**config.mk**
```make
export PLATFORM = ihp-sg13g2
export DESIGN_NAME = alu_rr_scheduler_flat
export DESIGN_NICKNAME = d
export VERILOG_FILES = /design/src/rtl/alu_rr_scheduler_pkg.sv /design/src/rtl/alu_rr_scheduler_if.sv /design/src/rtl/alu_rr_scheduler_alu.sv /design/src/rtl/alu_rr_scheduler_arb.sv /design/src/rtl/alu_rr_scheduler.sv /design/src/flat_wrapper.sv
export SDC_FILE = /design/constraint.sdc
export NUM_CORES = 1
export LEC_CHECK = 0
export BUFFER_PORTS_ARGS = -buffer_cell sg13g2_buf_2
export CORE_UTILIZATION = 54
export DETAILED_ROUTE_END_ITERATION = 8
export GPL_TIMING_DRIVEN = 0
export PLACE_DENSITY = 0.81
export SYNTH_ARGS = -nofsm -noshare
export SYNTH_HDL_FRONTEND = slang
export SYNTH_SLANG_ARGS = --single-unit
```
**constraint.sdc**
```tcl
create_clock -name clk -period 1.29 [get_ports clk]
set_input_delay 0.129 -clock clk [delete_from_list [all_inputs] [get_ports clk]]
set_output_delay 0.129 -clock clk [all_outputs]
set_load 0.005 [all_outputs]
```
**src/rtl/alu_rr_scheduler_pkg.sv**
```systemverilog
// Shared definitions for the round-robin ALU scheduler: opcodes and FSM states.
// Optional feature macro used by the scheduler: ALU_STICKY_CARRY_EN.
package alu_sched_pkg;

    localparam logic [1:0] OP_ADD = 2'b00;
    localparam logic [1:0] OP_SUB = 2'b01;
    localparam logic [1:0] OP_AND = 2'b10;
    localparam logic [1:0] OP_OR  = 2'b11;

    typedef enum logic [1:0] {
        S_IDLE = 2'd0,
        S_EXEC = 2'd1,
        S_RESP = 2'd2
    } state_t;

endpackage

```
**src/rtl/alu_rr_scheduler_if.sv**
```systemverilog
// Request/response bus between NREQ requesters, one response consumer and the scheduler.
// Handshake: a transfer happens in a cycle where valid and ready are both high.
// On the request side, a requester holds a/b/sel stable while valid is high and it is not granted.
// On the response side, rsp_* stay stable from rsp_valid rising until the cycle where rsp_ready is also high.
interface alu_rr_scheduler_if #(
    parameter int NREQ = 2,
    parameter int ID_W = $clog2(NREQ)
);
    logic [NREQ-1:0]   req_valid;
    logic [NREQ-1:0]   req_ready;
    logic [4*NREQ-1:0] req_a;
    logic [4*NREQ-1:0] req_b;
    logic [2*NREQ-1:0] req_sel;
    logic              rsp_valid;
    logic              rsp_ready;
    logic [ID_W-1:0]   rsp_id;
    logic [3:0]        rsp_y;
    logic              rsp_k;
    logic              rsp_n;
    logic              rsp_c;

    // Scheduler side
    modport slave (
        input  req_valid, req_a, req_b, req_sel, rsp_ready,
        output req_ready, rsp_valid, rsp_id, rsp_y, rsp_k, rsp_n, rsp_c
    );

    // Requester / consumer side
    modport master (
        output req_valid, req_a, req_b, req_sel, rsp_ready,
        input  req_ready, rsp_valid, rsp_id, rsp_y, rsp_k, rsp_n, rsp_c
    );
endinterface

```
**src/rtl/alu_rr_scheduler_alu.sv**
```systemverilog
// The shared 4-bit ALU: add/sub/and/or with zero, negative and carry/borrow flags.
// Carry is bit 4 of the 5-bit result, so a subtraction that borrows reports c=1.
module alu
    import alu_sched_pkg::*;
(
    input  logic [3:0] a_i,
    input  logic [3:0] b_i,
    input  logic [1:0] sel_i,
    output logic [3:0] y_o,
    output logic       k_o,
    output logic       n_o,
    output logic       c_o
);

    logic [4:0] res;

    // 5-bit result; logical ops never produce a carry
    always_comb begin
        res = '0;
        case (sel_i)
            OP_ADD:  res = {1'b0, a_i} + {1'b0, b_i};
            OP_SUB:  res = {1'b0, a_i} - {1'b0, b_i};
            OP_AND:  res = {1'b0, a_i & b_i};
            default: res = {1'b0, a_i | b_i};
        endcase
    end

    assign y_o = res[3:0];
    assign k_o = (res[3:0] == 4'd0);
    assign n_o = res[3];
    assign c_o = res[4];

endmodule

```
**src/rtl/alu_rr_scheduler_arb.sv**
```systemverilog
// Purely combinational round-robin arbiter: the search starts one past the
// last granted index and wraps modulo NREQ; the first valid requester wins.
module rr_arbiter #(
    parameter int NREQ = 2,
    parameter int ID_W = $clog2(NREQ)
) (
    input  logic [NREQ-1:0] req_i,
    input  logic [ID_W-1:0] last_grant_i,
    output logic [NREQ-1:0] grant_o,
    output logic [ID_W-1:0] grant_idx_o,
    output logic            grant_any_o
);

    // Walk offsets 1..NREQ from the last grant; first hit is the winner
    always_comb begin
        grant_o     = '0;
        grant_idx_o = '0;
        grant_any_o = 1'b0;
        for (int k = 1; k <= NREQ; k++) begin
            for (int i = 0; i < NREQ; i++) begin
                if (!grant_any_o && (i == (int'(last_grant_i) + k) % NREQ) && req_i[i]) begin
                    grant_any_o = 1'b1;
                    grant_o[i]  = 1'b1;
                    grant_idx_o = ID_W'(i);
                end
            end
        end
    end

endmodule

```
**src/rtl/alu_rr_scheduler.sv**
```systemverilog
// Shares one ALU between NREQ requesters with round-robin arbitration.
// Each operation walks IDLE -> EXEC -> RESP -> IDLE, so at least 3 cycles per op and no overlap.
// Optional macro ALU_STICKY_CARRY_EN adds per-requester sticky carry bits (sticky_clr in, sticky_c out).
module alu_rr_scheduler
    import alu_sched_pkg::*;
#(
    parameter int NREQ = 2,
    parameter int ID_W = $clog2(NREQ)
) (
    input  logic                clk,
    input  logic                rst_n,
    alu_rr_scheduler_if.slave   bus,
    output state_t              dbg_state_o
`ifdef ALU_STICKY_CARRY_EN
    ,
    input  logic [NREQ-1:0]     sticky_clr,
    output logic [NREQ-1:0]     sticky_c
`endif
);

    state_t          state_q, state_d;
    logic [ID_W-1:0] last_grant_q;
    logic [ID_W-1:0] id_q;
    logic [3:0]      a_q, b_q;
    logic [1:0]      sel_q;

    logic [ID_W-1:0] rsp_id_q;
    logic [3:0]      rsp_y_q;
    logic            rsp_k_q, rsp_n_q, rsp_c_q;

    logic [NREQ-1:0] grant;
    logic [ID_W-1:0] grant_idx;
    logic            grant_any;
    logic            accept;
    logic            load_rsp;

    logic [3:0]      a_mux, b_mux;
    logic [1:0]      sel_mux;

    logic [3:0]      alu_y;
    logic            alu_k, alu_n, alu_c;

    rr_arbiter #(.NREQ(NREQ), .ID_W(ID_W)) u_arb (
        .req_i        (bus.req_valid),
        .last_grant_i (last_grant_q),
        .grant_o      (grant),
        .grant_idx_o  (grant_idx),
        .grant_any_o  (grant_any)
    );

    // Select the granted requester's operands for capture
    always_comb begin
        a_mux   = '0;
        b_mux   = '0;
        sel_mux = '0;
        for (int i = 0; i < NREQ; i++) begin
            if (grant[i]) begin
                a_mux   = bus.req_a[4*i +: 4];
                b_mux   = bus.req_b[4*i +: 4];
                sel_mux = bus.req_sel[2*i +: 2];
            end
        end
    end

    alu u_alu (
        .a_i   (a_q),
        .b_i   (b_q),
        .sel_i (sel_q),
        .y_o   (alu_y),
        .k_o   (alu_k),
        .n_o   (alu_n),
        .c_o   (alu_c)
    );

    // Next-state and handshake outputs; ready only offered while idle
    always_comb begin
        state_d       = state_q;
        bus.req_ready = '0;
        accept        = 1'b0;
        load_rsp      = 1'b0;
        case (state_q)
            S_IDLE: begin
                bus.req_ready = grant;
                if (grant_any) begin
                    accept  = 1'b1;
                    state_d = S_EXEC;
                end
            end
            S_EXEC: begin
                load_rsp = 1'b1;
                state_d  = S_RESP;
            end
            S_RESP: begin
                if (bus.rsp_ready) begin
                    state_d = S_IDLE;
                end
            end
            default: state_d = S_IDLE;
        endcase
    end

    // State register
    always_ff @(posedge clk or negedge rst_n) begin
        if (!rst_n) begin
            state_q <= S_IDLE;
        end else begin
            state_q <= state_d;
        end
    end

    // Capture the accepted request and move the round-robin pointer
    always_ff @(posedge clk or negedge rst_n) begin
        if (!rst_n) begin
            last_grant_q <= ID_W'(NREQ - 1);
            id_q         <= '0;
            a_q          <= '0;
            b_q          <= '0;
            sel_q        <= '0;
        end else if (accept) begin
            last_grant_q <= grant_idx;
            id_q         <= grant_idx;
            a_q          <= a_mux;
            b_q          <= b_mux;
            sel_q        <= sel_mux;
        end
    end

    // Response registers, loaded once in EXEC and held through RESP
    always_ff @(posedge clk or negedge rst_n) begin
        if (!rst_n) begin
            rsp_id_q <= '0;
            rsp_y_q  <= '0;
            rsp_k_q  <= 1'b0;
            rsp_n_q  <= 1'b0;
            rsp_c_q  <= 1'b0;
        end else if (load_rsp) begin
            rsp_id_q <= id_q;
            rsp_y_q  <= alu_y;
            rsp_k_q  <= alu_k;
            rsp_n_q  <= alu_n;
            rsp_c_q  <= alu_c;
        end
    end

    assign bus.rsp_valid = (state_q == S_RESP);
    assign bus.rsp_id    = rsp_id_q;
    assign bus.rsp_y     = rsp_y_q;
    assign bus.rsp_k     = rsp_k_q;
    assign bus.rsp_n     = rsp_n_q;
    assign bus.rsp_c     = rsp_c_q;
    assign dbg_state_o   = state_q;

`ifdef ALU_STICKY_CARRY_EN
    logic [NREQ-1:0] sticky_q, sticky_d, sticky_set;

    // A carry in EXEC sets the owner's bit; set beats a simultaneous clear
    always_comb begin
        sticky_set = '0;
        for (int i = 0; i < NREQ; i++) begin
            if (load_rsp && alu_c && (id_q == ID_W'(i))) begin
                sticky_set[i] = 1'b1;
            end
        end
        sticky_d = (sticky_q & ~sticky_clr) | sticky_set;
    end

    // Sticky carry register
    always_ff @(posedge clk or negedge rst_n) begin
        if (!rst_n) begin
            sticky_q <= '0;
        end else begin
            sticky_q <= sticky_d;
        end
    end

    assign sticky_c = sticky_q;
`endif

endmodule

```
**src/flat_wrapper.sv**
```systemverilog
// flat-port wrapper written by rule: the top's interface ports become plain ports
module alu_rr_scheduler_flat import alu_sched_pkg::*;
#(
    parameter int NREQ = 2,
    parameter int ID_W = $clog2(NREQ)
)
  (clk, rst_n, dbg_state_o, bus_req_valid, bus_req_a, bus_req_b, bus_req_sel, bus_rsp_ready, bus_req_ready, bus_rsp_valid, bus_rsp_id, bus_rsp_y, bus_rsp_k, bus_rsp_n, bus_rsp_c);
  alu_rr_scheduler_if #(.NREQ(NREQ), .ID_W(ID_W)) bus_i ();
  input  logic clk;
  input  logic rst_n;
  output state_t dbg_state_o;
  input wire logic [$bits(bus_i.req_valid)-1:0] bus_req_valid;
  input wire logic [$bits(bus_i.req_a)-1:0] bus_req_a;
  input wire logic [$bits(bus_i.req_b)-1:0] bus_req_b;
  input wire logic [$bits(bus_i.req_sel)-1:0] bus_req_sel;
  input wire logic [$bits(bus_i.rsp_ready)-1:0] bus_rsp_ready;
  output wire logic [$bits(bus_i.req_ready)-1:0] bus_req_ready;
  output wire logic [$bits(bus_i.rsp_valid)-1:0] bus_rsp_valid;
  output wire logic [$bits(bus_i.rsp_id)-1:0] bus_rsp_id;
  output wire logic [$bits(bus_i.rsp_y)-1:0] bus_rsp_y;
  output wire logic [$bits(bus_i.rsp_k)-1:0] bus_rsp_k;
  output wire logic [$bits(bus_i.rsp_n)-1:0] bus_rsp_n;
  output wire logic [$bits(bus_i.rsp_c)-1:0] bus_rsp_c;
  assign bus_i.req_valid = bus_req_valid;
  assign bus_i.req_a = bus_req_a;
  assign bus_i.req_b = bus_req_b;
  assign bus_i.req_sel = bus_req_sel;
  assign bus_i.rsp_ready = bus_rsp_ready;
  assign bus_req_ready = bus_i.req_ready;
  assign bus_rsp_valid = bus_i.rsp_valid;
  assign bus_rsp_id = bus_i.rsp_id;
  assign bus_rsp_y = bus_i.rsp_y;
  assign bus_rsp_k = bus_i.rsp_k;
  assign bus_rsp_n = bus_i.rsp_n;
  assign bus_rsp_c = bus_i.rsp_c;
  alu_rr_scheduler #(.NREQ(NREQ), .ID_W(ID_W)) u_core (.clk(clk), .rst_n(rst_n), .bus(bus_i), .dbg_state_o(dbg_state_o));
endmodule
```
Word level (Yosys, flattened, before mapping):

Index checks and enable logic that the tools add are counted.

* output and inout port bits: 13
* flip-flop bits (word level): 22

* equal/unequal tests: 8
* reduce and logical (&&, ||, !) cells: 16
* multiplexer cells: 23
* $add $sub $neg: 4
* bitwise gates (word level): 4

Operators by type and width (number)
* 32-bit zero test: 2
* 4-bit two-way mux: 4
* 5-bit case mux with 3 select lines: 1
* 1-bit two-way mux: 12
* 2-bit two-way mux: 5
* 1-bit logical AND: 7
* 2-bit case mux with 3 select lines: 1
* 4-bit by 4-bit adder with 5-bit output: 1
* 4-bit by 4-bit subtractor with 5-bit output: 1
* 4-bit bitwise AND: 1
* 2-bit by 1-bit equality test with 1-bit output (second input constant): 2
* 2-bit equality test (first input constant): 2
* 2-bit equality test (second input constant): 2
* 2-bit zero test: 2
* 4-bit zero test: 1
* 4-bit OR: 1
* 1-bit zero test: 3
* 1-bit adder (second input constant): 2
* 1-bit bitwise AND (first input constant): 2
* 2-bit by 1-bit != test with 1-bit output (second input constant): 1
* 2-bit != test (second input constant): 1
* 2-bit AND reduction: 1

Depth between registers and ports, before layout:

Gate-level depths: netlist of the first run.

* word-level depth: 19
* gate-level depth with buffers: 8
* gate-level depth less buffers: 7

Cells and area by module:

Synthesis of the first run repeated with hierarchy kept, for this count alone.

* cell total of the unflattened synthesis: 201
* area total of the unflattened synthesis: 3024.1 µm²

Modules (own cells, without submodules)
* alu_rr_scheduler: instances 1, cells an instance 79, sequential area each 1077.8 µm², area an instance 1754.1 µm²
* alu: instances 1, cells an instance 116, sequential area each 0.0 µm², area an instance 1220.9 µm²
* rr_arbiter: instances 1, cells an instance 6, sequential area each 0.0 µm², area an instance 49.0 µm²

Worst setup path before layout of the first run:

OpenSTA, ideal clock, no wires.

* path kind: register to register
* start point: register u_core.sel_q[1]
* end point: register u_core.rsp_c_q (netlist: u_core.bus.rsp_c)
* setup time: 0.118 ns
* path slack: 0.203 ns
* arrival: 0.968 ns
* path buffers: 1
* cell stages (with the launch flop): 9
* cell sequence: dfrbpq_1 buf_16 nand2b_2 nand2_1 and3_1 or3_1 a21oi_2 mux2_1 nand3_1

* cells in the longest elaborated chain, start to end: 2
* elaborated cells between the ends (all ways): 4
* classes of those cells: eq/ne (2); mux (1); reduce/logical (1)

Ends and longest elaborated chain
* start: declaration: line alu_rr_scheduler.sv:25 `logic [1:0] sel_q;`
* start signal: assignment: line alu_rr_scheduler.sv:124 `sel_q <= sel_mux;`
* 2-bit equality test, or another cell as far along: line alu_rr_scheduler_alu.sv:20 `case (sel_i)`
* 5-bit case mux with 3 select lines *: line alu_rr_scheduler_alu.sv:20
* end signal: assignment: line alu_rr_scheduler.sv:141 `rsp_c_q <= alu_c;`
* end: declaration: line alu_rr_scheduler.sv:29 `logic rsp_k_q, rsp_n_q, rsp_c_q;`

Every way passes the cells marked *; elsewhere a longest branch is shown, timed or not.
A chain may end at the register's enable or synchronous reset.

Worst setup path after layout of the first run:

* start point: register u_core.b_q[1]
* end point: register u_core.rsp_n_q (netlist: u_core.bus.rsp_n)

* cells in the longest elaborated chain, start to end: 2
* elaborated cells between the ends (all ways): 3
* classes of those cells: add/sub (2); mux (1)

Ends and longest elaborated chain
* start: declaration: line alu_rr_scheduler.sv:24 `logic [3:0] a_q, b_q;`
* start signal: assignment: line alu_rr_scheduler.sv:123 `b_q <= b_mux;`
* 4-bit by 4-bit subtractor with 5-bit output or 4-bit by 4-bit adder with 5-bit output (tied branches): line alu_rr_scheduler_alu.sv:22, alu_rr_scheduler_alu.sv:21
* 5-bit case mux with 3 select lines *: line alu_rr_scheduler_alu.sv:20
* end signal: assignment: line alu_rr_scheduler.sv:140 `rsp_n_q <= alu_n;`
* end: declaration: line alu_rr_scheduler.sv:29

Marks and branches as above.

==> summary.md, run 1 <==
| Metric | Value |
|---|---|
| Net count after synthesis | 197 |
| Fin crit share | 100% |
| Pwr/cell area | 1190 nW/um^2 |
| Power share of the combinational group | 54.6% |
| Synth top area share | between 40% and 50% |
| XOR/XNOR Fraction of Synth Area | 0.576% |
| Slew Limit Fails | 0 |
| Worst r2r src | u_core.b_q[1] |
| Syn avg cell area | 14.6 um^2 |
| Largest net degree at the start of global routing | 9 |
| Final Critical Period | between 1 and 1.5 ns |
| Routability cong. | roughly 0.59 |
| RSZ-0062 raised after global routing | yes |
| Worst hold slack | 0.118 ns |
| Vias in the first global route | ~1400 |
| Reg2reg setup slack | -0.004 ns |
| ANT nets after route | 0 |
| Violated checks | negative setup slack |
| CTS tree | done |
| Max IR drop VDD | around 9200 uV |
| Post-Route WL | ~5600 um |
| Largest family of logic cells by synthesized area | simple AND/OR/NAND/NOR gates |
| Die ar. | approximately 11000 um^2 |
| Commonest cells post-synth | dfrbpq_1 (21), nor2_1 (21), a21oi_1 (20) |
| Sinks on Clock Net | 21 |
| Routed via count | approximately 1500 |
| Post-Syn Instances | between 150 and 200 |
| Fin nets | approximately 270 |
| Global Route Usage Sum | about 7.3% |
| Worst Hold Class | primary input to flip-flop |
| R2R cell count | 10 |
| Initial Utilization | 57.9% |
| Compound-Gate Fraction of Synth Area | approximately 18% |
| Syn. warnings | 1 |
| Drt pass-1 iters | 4 |
| R2R Path End | u_core.bus.rsp_n |
| Hold path endpoint | u_core.dbg_state_o[1] |
| Post-DP HPWL | about 4200 um |
| Clock Latency Late Sink | about 0.21 ns |
| Simple-Gate Fraction of Synth Area | between 20% and 30% |
| Core area | 4350 um^2 |
| Hold Crit Start | bus_rsp_ready |
| First-pass GRT wire length | roughly 8700 um |
| Die Span Y | approximately 100 um |
| Pint | 2.52 mW |
| Max Freq | 0.773 GHz |
| Initial antenna violation count | 0 |
| Crit. End Element | flip-flop |
| Max Cap Violations | 0 |
| Worst setup margin | -0.00384 ns |
| IO buf count | 37 |
| Worst path max stage delay | 0.21 ns |
| Deepest clock path buffer count | 2 |
| Max-fanout violation count | 0 |
| Relative slew slack | 87.0% |
| Crit-path slowest cell | dfrbpq_2 |
| Vias per cell | 6.17 |
| Clock skew | 0.0163 ns |
| IO Count | 38 |
| Fraction of layout cells with a size suffix above 1 | about 28% |
| DR WL/cell | ~23 um |
| Cts hold-fix bufs | 0 |
| Width of the die | 103 um |
| Area grow syn2layout | 29.1% |
| Total Power | about 3.9 mW |
| Share of power burned in registers | between 30% and 40% |
| Setup Crit Path Kind | flip-flop to flip-flop |
| Switching share of power | about a third |
| Primary FF master, synth | dfrbpq_1 |
| Count of final setup violators | 1 |
| Worst-Margin Slew | roughly 0.33 ns |
| Crit-path cells | buf_8, buf_16, nor2_2, o21ai_1, buf_1, and2_1, and2_1, o21ai_1, nand3_1, mux2_1 |
| CTS Buf Count | 5 |
| Worst-path clk slew | approximately 0.080 ns |
| Worst EP required | 1.37 ns |
| Outcome | complete, but fails checks |
| # Taps | 0 |
| Final Hold Fails | 0 |
| Crit start category | flip-flop |
| Largest cells by area after synthesis | dfrbpq_1 (41%), a21oi_1 (7.2%), nor2_1 (6.1%) |
| DRC violations left | 0 |
| Cell area after synthesis | 2520 um^2 |
| Clock power frac | 6.1% |
| H-Tree Depth | 2 |
| Critical Path AT | 1.38 ns |
| Multiplexer area fraction after synthesis | slightly below 3% |
| Clock root cell | buf_2 |
| Lkg Pwr | slightly above 90 nW |
| Seq/Total Area, Yosys | 40.9% |
| CP Max Fanout | 4 |
| Ant diodes | 0 |
| Yosys cell types | 30 |
| Row count | 17 |
| Total congestion overflow | 0 |
| Hold path depth | 3 |
| Net Sw Power | 1.35 mW |
| Leading area contributor after synthesis | dfrbpq_1 |
| Flops & latches, synth | 21 |
| DRT iter0 DRCs | 89 |
==> placed cells by master (no fill, tap or decap), types with 2 or more instances in the layout <==
master	instances
dfrbpq_2	3
a22oi_1	12
nor2_1	20
nor3_1	7
buf_1	27
nor3_2	2
and2_1	4
and3_1	3
buf_8	5
or2_1	4
nand3b_1	2
nand2_1	10
inv_1	11
nand3_1	7
nand4_1	2
mux2_1	4
nand2_2	2
dfrbpq_1	18
o21ai_1	11
a21oi_2	4
buf_16	3
nand2b_1	10
buf_2	44
a21oi_1	18
or3_1	2
==> per-layer routing <==
layer / vias to the layer above / part of all wire (%) / wire [um] / global-route usage, %
Metal5: - / 0 / 0 / 0
Metal4: 0 / 4.1 / 230 / 0
Metal3: 57 / 44 / 2460 / 11.2
Metal2: 697 / 52 / 2940 / 19.0
Metal1: 752 / - / - / -
==> sequential cells by signal, summed over array words and instances (netlist names) <==
register and flops:
u_core.dbg_state_o 2, u_core.bus.rsp_c 1, u_core.bus.rsp_id 1, u_core.sel_q 2, u_core.a_q 4, u_core.bus.rsp_y 3
u_core.id_q 1, u_core.last_grant_q 1, u_core.bus.rsp_n 1, u_core.b_q 4, u_core.bus.rsp_k 1
==> logic make-up (layout without fill, tap and decap cells) <==
kind of cell	Yosys count	in the layout
AND/OR/NAND/NOR	80	80
AO/OA/AOI/OAI	46	46
flip-flops	21	21
buffers and inverters	20	92
multiplexers	4	4
XOR/XNOR	1	1
==> layout make-up <==
type                       instances  area [um^2]
multi-input combinational        131         1290
fill                             203         1100
sequential                        21         1030
timing repair buffer              65          673
buffer                            10          145
inverter                           9         50.8
clock buffer                       5         45.4
clock inverter                     3         16.3
==> power groups by stage <==
stage | clock network (mW) | logic (mW) | registers [mW]
after floorplan | 0 | 1.28 | 1.48
after global placement | 0 | 1.61 | 1.50
after detailed placement | 0 | 1.74 | 1.52
after CTS | 0.244 | 1.89 | 1.51
after global routing | 0.271 | 2.31 | 1.55
final | 0.235 | 2.12 | 1.53
==> how the worst max path moves through the flow <==
stage               slack, ns  cells past startpoint            start          endpoint
floorplan                0.20                      8  u_core.sel_q[1]  u_core.bus.rsp_c
global placement         0.13                      8  u_core.sel_q[1]  u_core.bus.rsp_n
detailed placement      -0.14                      9  u_core.sel_q[1]  u_core.bus.rsp_n
CTS                    0.0007                     10    u_core.b_q[1]  u_core.bus.rsp_n
global route            -0.14                     10    u_core.b_q[1]  u_core.bus.rsp_k
finish                 -0.004                     10    u_core.b_q[1]  u_core.bus.rsp_n
==> timing repair <==
action                                  4_1_cts  5_1_grt
pin swaps                                     7       14
setup buffers                                 5       10
endpoints found under the setup margin        4        4
resized for setup                            17       10
==> per-stage QoR <==
stage               std cells  TNS [ns]  instance area [um^2]  util [%]  worst slack (ns)
detailed placement        222    -0.367                  2950      67.8            -0.136
global route              244    -0.307                  3250      74.8            -0.143
finish                    244  -0.00384                  3250      74.8          -0.00384
global placement          209         0                  2850      65.6             0.130
CTS                       235         0                  3120      71.6          0.000660
floorplan                 172         0                  2520         -             0.203
==> worst max-delay path: cells and delay by family (launching register included) <==
kind | cells | cell delay (ns)
mux | 1 | 0.14
simple gates | 4 | 0.37
flops | 1 | 0.21
buf+inv | 3 | 0.25
compound gates | 2 | 0.20
No activity file was read; power rests on OpenSTA's default activity.
==> run 2, diff against run 1 <==
CORE_UTILIZATION = 56   (was 54)
GPL_TIMING_DRIVEN = not set   (was 0)
SYNTH_HIERARCHICAL = 1   (was not set)
==> summary.md, run 2 <==
| Metric | Value |
|---|---|
| Count of final setup violators | 0 (-1) |
| R2R Path End | u_core/bus.rsp_y[3] |
| Deepest clock path buffer count | 2 (unchanged) |
| Initial Utilization | 57.7% (-0.18 points) |
| Width of the die | 108 um (+5.0%) |
| Fin nets | 288 (+7.5%) |
| # Taps | 0 (unchanged) |
| Critical Path AT | 1.31 ns (-0.07 ns) |
| Final Util | 67.6% (-7.2 points) |
| Global Route Usage Sum | 6.97% (-0.34 points) |
| Crit-path cells | nand2b_2, a21o_1, a22oi_1, o21ai_1, a221oi_1, or2_1, mux2_1 |
| Primary FF master, synth | dfrbpq_1 |
| Max IR drop VDD | 20100 uV (+120%) |
| Clock skew | 0.0110 ns (-0.00531 ns) |
| DRC violations left | 0 (unchanged) |
| # fillers | 272 (+34%) |
| DP Cell Count | 250 (+13%) |
| Largest family of logic cells by synthesized area | compound AO/OA/AOI/OAI gates |
| Flops & latches, synth | 22 (+4.8%) |
| Seq/Total Area, Yosys | 35.6% (-5.2 points) |
| Lkg Pwr | 127 nW (+37%) |
| Total Power | 4.25 mW (+9.5%) |
| Max Freq | 0.807 GHz (+4.4%) |
| Commonest non-fill, non-tap cells in the layout | buf_2 (45), a21oi_1 (27), buf_1 (25), dfrbpq_1 (17), a22oi_1 (14) |
| Compound-Gate Fraction of Synth Area | 26.6% (+8.6 points) |
| Post-DP HPWL | 4650 um (+11%) |
| Reg2reg setup slack | 0.05 ns (+0.06 ns) |
| RSZ-0062 raised after global routing | yes |
| Crit. End Element | flip-flop |
| IO Count | 38 (unchanged) |
| Outcome | finished clean |
| Simple-Gate Fraction of Synth Area | 19.3% (-9.1 points) |
| Final Critical Period | 1.24 ns (-0.0551 ns) |
| Max-fanout violation count | 0 (unchanged) |
| Largest cells by area after synthesis | dfrbpq_1 (36%), a21oi_1 (8.1%), mux2_1 (6.0%) |
| Max Cap Violations | 0 (unchanged) |
| Largest net degree at the start of global routing | 9 (unchanged) |
| Hold path endpoint | u_core/dbg_state_o[1] |
| Syn avg cell area | 15.0 um^2 (+2.8%) |
| Routability cong. | 0.540 (-8.8%) |
| Setup Crit Path Kind | flip-flop to flip-flop |
| Synth top area share | 35.6% (-5.2 points) |
| Fin crit share | 96.0% (-4.3 points) |
| Worst-Margin Slew | 0.228 ns (-0.0978 ns) |
| Total congestion overflow | 0 (unchanged) |
| IO buf count | 37 (unchanged) |
| R2R cell count | 7 (-3) |
| Syn. warnings | 6 (+5) |
| DRT iter0 DRCs | 102 (+15%) |
| Fraction of layout cells with a size suffix above 1 | 30.4% (+2.1 points) |
| Hold Crit Start | bus_rsp_ready |
| Sinks on Clock Net | 22 (+4.8%) |
| Worst Hold Class | primary input to flip-flop |
| Routed via count | 1630 (+8.2%) |
| Ant diodes | 0 (unchanged) |
| Vias per cell | 6.20 (+0.41%) |
| Area grow syn2layout | 17.0% |
| Core area | 5240 um^2 (+20%) |
| Die Span Y | 108 um (+5.0%) |
| Worst path max stage delay | 0.23 ns (+0.02 ns) |
| Yosys cell types | 35 (+17%) |
| Pwr/cell area | 1200 nW/um^2 (+0.61%) |
| Hold path depth | 3 (unchanged) |
| Slew Limit Fails | 0 (unchanged) |
| DR WL/cell | 22.1 um (-3.9%) |
| Relative slew slack | 90.9% (+3.9 points) |
| Cell area after synthesis | 3020 um^2 (+20%) |
| Commonest cells post-synth | a21oi_1 (27), dfrbpq_1 (22), a22oi_1 (14) |
| ANT nets after route | 0 (unchanged) |
| CTS tree | done |
| Most frequent cell after synthesis | a21oi_1 |
| CTS Buf Count | 5 (unchanged) |
| XOR/XNOR Fraction of Synth Area | 2.40% (+1.8 points) |
| Cts hold-fix bufs | 0 (unchanged) |
| Layout Cells excl Fill | 263 (+7.8%) |
| Net count after synthesis | 226 (+15%) |
| Worst-path clk slew | 0.05 ns (-0.03 ns) |
| Clock root cell | buf_4 |
| CP Max Fanout | 5 (+1) |
| Drt pass-1 iters | 4 (unchanged) |
| First-pass GRT wire length | 9520 um (+9.0%) |
| Crit start category | flip-flop |
| Post-Route WL | 5820 um (+3.5%) |
| Multiplexer area fraction after synthesis | 6.00% (+3.1 points) |
| Initial antenna violation count | 0 (unchanged) |
| Die ar. | 11800 um^2 (+10%) |
| Clock Latency Late Sink | 0.20 ns (about the same) |
| Crit-path slowest cell | a221oi_1 |
| Sum Neg Setup Slack | 0 ns (+0.00384 ns) |
| Final Hold Fails | 0 (unchanged) |
| Leading area contributor after synthesis | dfrbpq_1 |
| Worst r2r src | u_core/sel_q[1] |
| Worst EP required | 1.36 ns (about the same) |
| H-Tree Depth | 2 (unchanged) |
| Post-Syn Instances | 201 (+17%) |
| Row count | 19 (+2) |
| Commonest non-fill, non-tap cell in the layout | buf_2 |
| Vias in the first global route | 1633 (+15%) |
==> run 2: per-layer routing <==
metal | global-route usage (%) | vias up | routed length (um)
Metal5 | 0 | - | 2
Metal4 | 0.122 | 2 | 145
Metal3 | 10.5 | 37 | 2560
Metal2 | 18.3 | 733 | 3110
Metal1 | - | 858 | -
==> run 2: worst max-delay path: cells and delay by family, from the launching register on <==
family	cells	cell delay (ns)
multiplexers	1	0.10
flip-flops	1	0.19
AND/OR/NAND/NOR	2	0.28
AO/OA/AOI/OAI	4	0.55
==> run 2: cell type report <==
| cell class | count | area, um^2 | share of cell area [%] |
|---|---|---|---|
| multi-input combinational | 151 | 1670 | 47.3 |
| sequential | 22 | 1090 | 30.7 |
| timing repair buffer | 73 | 642 | 18.1 |
| clock buffer | 5 | 72.6 | 2.05 |
| inverter | 10 | 54.4 | 1.54 |
| clock inverter | 2 | 10.9 | 0.308 |
==> run 2: worst max path at each step <==
stage	startpoint	to	slack, ns
after global routing	u_core/a_q[2]	u_core/bus.rsp_y[3]	-0.01
after floorplan	u_core/sel_q[1]	u_core/bus.rsp_y[3]	0.05
after detailed placement	u_core/b_q[1]	u_core/bus.rsp_c	0.03
final	u_core/sel_q[1]	u_core/bus.rsp_y[3]	0.05
after global placement	u_core/b_q[1]	u_core/bus.rsp_c	0.08
after CTS	u_core/b_q[1]	u_core/bus.rsp_c	0.03
==> run 2: stage by stage <==
stage | hold WS [ns] | area [um^2] | worst slack, ns
floorplan | 0.226 | 3020 | 0.0536
global placement | 0.275 | 3350 | 0.0758
detailed placement | 0.281 | 3350 | 0.0326
CTS | 0.130 | 3430 | 0.0309
global route | 0.132 | 3540 | -0.0129
finish | 0.135 | 3540 | 0.0513
==> run 2: kinds of logic (layout without fill, tap and decap cells) <==
kind of cell,Yosys count,after routing
AO/OA/AOI/OAI,74,74
AND/OR/NAND/NOR,62,62
buffers and inverters,28,90
flip-flops,22,22
multiplexers,10,10
XOR/XNOR,5,5
==> run 2: report_power, final <==
part	switching (mW)	internal, mW
sequential	0.198	1.41
clock	0.155	0.148
combinational	1.21	1.13
total	1.56	2.68
==> run 2: repair_timing <==
action / in CTS / in global routing
endpoints found under the hold margin: 0 / 0
resized for setup: 0 / 17
setup endpoints to repair: 0 / 4
setup buffers: 0 / 6
==> run 3, diff against run 2 <==
HOLD_SLACK_MARGIN = 0.15   (was not set)
PLACE_DENSITY = 0.88   (was 0.81)
REMOVE_ABC_BUFFERS = 1   (was not set)
==> summary.md, run 3 (same netlist as run 2, synthesis figures left out) <==
| Metric | Value |
|---|---|
| Final Critical Period | 1.26 ns (+0.0175 ns) |
| Initial antenna violation count | 0 (unchanged) |
| First-pass GRT wire length | 10200 um (+7.6%) |
| Relative slew slack | 91.0% (about the same) |
| Fin nets | 285 (-1.0%) |
| Layout Cells excl Fill | 260 (-1.1%) |
| CP Max Fanout | 4 (-1) |
| Clock Latency Late Sink | 0.19 ns (about the same) |
| Crit. End Element | flip-flop |
| Total congestion overflow | 0 (unchanged) |
| Crit path depth | 9 (+2) |
| Routability cong. | 0.532 (-1.6%) |
| Crit start category | flip-flop |
| Max Cap Violations | 0 (unchanged) |
| RSZ-0062 raised after global routing | yes |
| Worst-Margin Slew | 0.226 ns (-0.00155 ns) |
| R2R cell count | 9 (+2) |
| Worst r2r src | u_core/sel_q[1] |
| Lkg Pwr | 130 nW (+2.3%) |
| Width of the die | 108 um (unchanged) |
| Commonest non-fill, non-tap cell in the layout | buf_2 |
| Crit-path slowest cell | a221oi_1 |
| Critical Path AT | 1.34 ns (+0.03 ns) |
| Fraction of layout cells with a size suffix above 1 | 29.6% (-0.80 points) |
| Initial Utilization | 57.7% (unchanged) |
| # fillers | 264 (-2.9%) |
| Count of final setup violators | 0 (unchanged) |
| Final Hold Fails | 0 (unchanged) |
| Post-DP HPWL | 4920 um (+5.9%) |
| Hold path endpoint | u_core/sel_q[1] |
| CTS Buf Count | 5 (unchanged) |
| R2R Path End | u_core/bus.rsp_k |
| H-Tree Depth | 2 (unchanged) |
| Clock root cell | buf_4 |
| Sinks on Clock Net | 22 (unchanged) |
| Hold path depth | 3 (unchanged) |
| Total Power | 4.24 mW (-0.15%) |
| IO Count | 38 (unchanged) |
| Most crowded layer after global routing | Metal2 |
| Worst EP required | 1.37 ns (about the same) |
| Core area | 5240 um^2 (unchanged) |
| DRT iter0 DRCs | 175 (+72%) |
| Vias per cell | 6.29 (+1.5%) |
| Commonest non-fill, non-tap cells in the layout | buf_2 (42), a21oi_1 (27), buf_1 (24), dfrbpq_1 (16), a22oi_1 (14) |
| Row count | 19 (unchanged) |
| GR Util Metal2 | 21.0% (+2.7 points) |
| Max Freq | 0.796 GHz (-1.4%) |
| Max-fanout violation count | 0 (unchanged) |
| DR WL/cell | 24.1 um (+8.6%) |
| # Taps | 0 (unchanged) |
| Worst path max stage delay | 0.21 ns (-0.02 ns) |
| DRC violations left | 0 (unchanged) |
| Largest net degree at the start of global routing | 9 (unchanged) |
| Fin crit share | 97.4% (+1.4 points) |
| Metal4 Use GR | 0.285% (+0.16 points) |
| DP Cell Count | 248 (-0.80%) |
| Die ar. | 11800 um^2 (unchanged) |
| Max IR drop VDD | 8980 uV (-55%) |
| Vias in the first global route | 1650 (+1.0%) |
| Crit-path cells | nand2b_2, buf_2, nand3_1, a21oi_1, o21ai_1, a221oi_1, buf_1, nor4_2, mux2_1 |
| Post-Route WL | 6250 um (+7.4%) |
| Setup Crit Path Kind | flip-flop to flip-flop |
| Global Route Usage Sum | 7.48% (+0.51 points) |
| Slew Limit Fails | 0 (unchanged) |
| CP delay by family, top | compound AO/OA/AOI/OAI gates |
| Area grow syn2layout | 16.3% |
| Metal3 Usage GRT | 10.2% (-0.33 points) |
| IO buf count | 37 (unchanged) |
| Final Cell Area | 3520 um^2 (-0.61%) |
| Die Span Y | 108 um (unchanged) |
| ANT nets after route | 0 (unchanged) |
| Pwr/cell area | 1210 nW/um^2 (+0.47%) |
| Drt pass-1 iters | 5 (+1) |
| Area after DPL | 3340 um^2 (-0.38%) |
| Worst-path clk slew | 0.05 ns (about the same) |
| Outcome | finished clean |
| Reg2reg setup slack | 0.03 ns (-0.02 ns) |
| Clock skew | 0.00579 ns (-0.00520 ns) |
| Ant diodes | 0 (unchanged) |
| Worst Hold Class | primary input to flip-flop |
| CP bufs+invs | 2 (+2) |
| Routed via count | 1636 (+0.37%) |
| Deepest clock path buffer count | 2 (unchanged) |
| Hold Crit Start | bus_req_sel[1] |
| CTS tree | done |
[run 3: cell count changes in the layout (fill, tap and decap cells not counted)]
cell and change:
dfrbpq_2 +1, nor3_1 +1, nand2_2 -1, dfrbpq_1 -1, buf_2 -3, buf_1 -1
nor3_2 -1, nand2b_2 +1, nand2b_1 -1, nand2_1 +1, dlygate4sd3_1 +1
[run 3: metrics by stage]
stage	hold WS, ns	worst slack, ns	utilization [%]	setup TNS [ns]
after floorplan	0.226	-0.0481	-	-0.0481
after global placement	0.273	0.0512	63.7	0
after detailed placement	0.279	0.0249	63.7	0
after CTS	0.160	0.00569	65.6	0
after global routing	0.159	-0.0573	67.1	-0.142
final	0.166	0.0338	67.1	0
[run 3: routing by layer]
metal   wire (um)  vias up
Metal5          0        -
Metal4        305        0
Metal3       2510       63
Metal2       3440      725
Metal1          -      848
[run 3: worst reg2reg max path, stage by stage (launching register included)]
cell and delay (ns):
dfrbpq_2 0.20, nand2b_2 0.11, buf_2 0.09, nand3_1 0.08, a21oi_1 0.11, o21ai_1 0.09, a221oi_1 0.21, buf_1 0.12
nor4_2 0.04, mux2_1 0.11
[run 3: layout make-up]
type | instances | area, um^2 | area share (%)
multi-input combinational | 151 | 1670 | 47.4
inverter | 10 | 54.4 | 1.55
clock buffer | 5 | 72.6 | 2.06
clock inverter | 2 | 10.9 | 0.309
timing repair buffer | 70 | 624 | 17.7
sequential | 22 | 1090 | 30.9
[run 3: worst max path at each step]
| stage | slack, ns | end | from |
|---|---|---|---|
| final | 0.03 | u_core/bus.rsp_k | u_core/sel_q[1] |
| after global placement | 0.05 | u_core/bus.rsp_k | u_core/b_q[1] |
| after detailed placement | 0.02 | u_core/bus.rsp_k | u_core/b_q[1] |
| after CTS | 0.006 | u_core/bus.rsp_c | u_core/b_q[0] |
| after global routing | -0.06 | u_core/bus.rsp_k | u_core/sel_q[1] |
| after floorplan | -0.05 | u_core/bus.rsp_c | u_core/sel_q[0] |
[run 3: timing repair]
| action | CTS | global route |
|---|---|---|
| hold endpoints to repair | 1 | 0 |
| gates resized for setup | 0 | 15 |
| hold buffers | 1 | 0 |
| setup buffers | 0 | 4 |
| setup endpoints to repair | 0 | 4 |
[run 3: power by group]
part,switching (mW),total [mW],internal (mW)
logic,1.22,2.31,1.09
clock network,0.154,0.301,0.148
registers,0.219,1.63,1.41
total,1.59,4.24,2.65
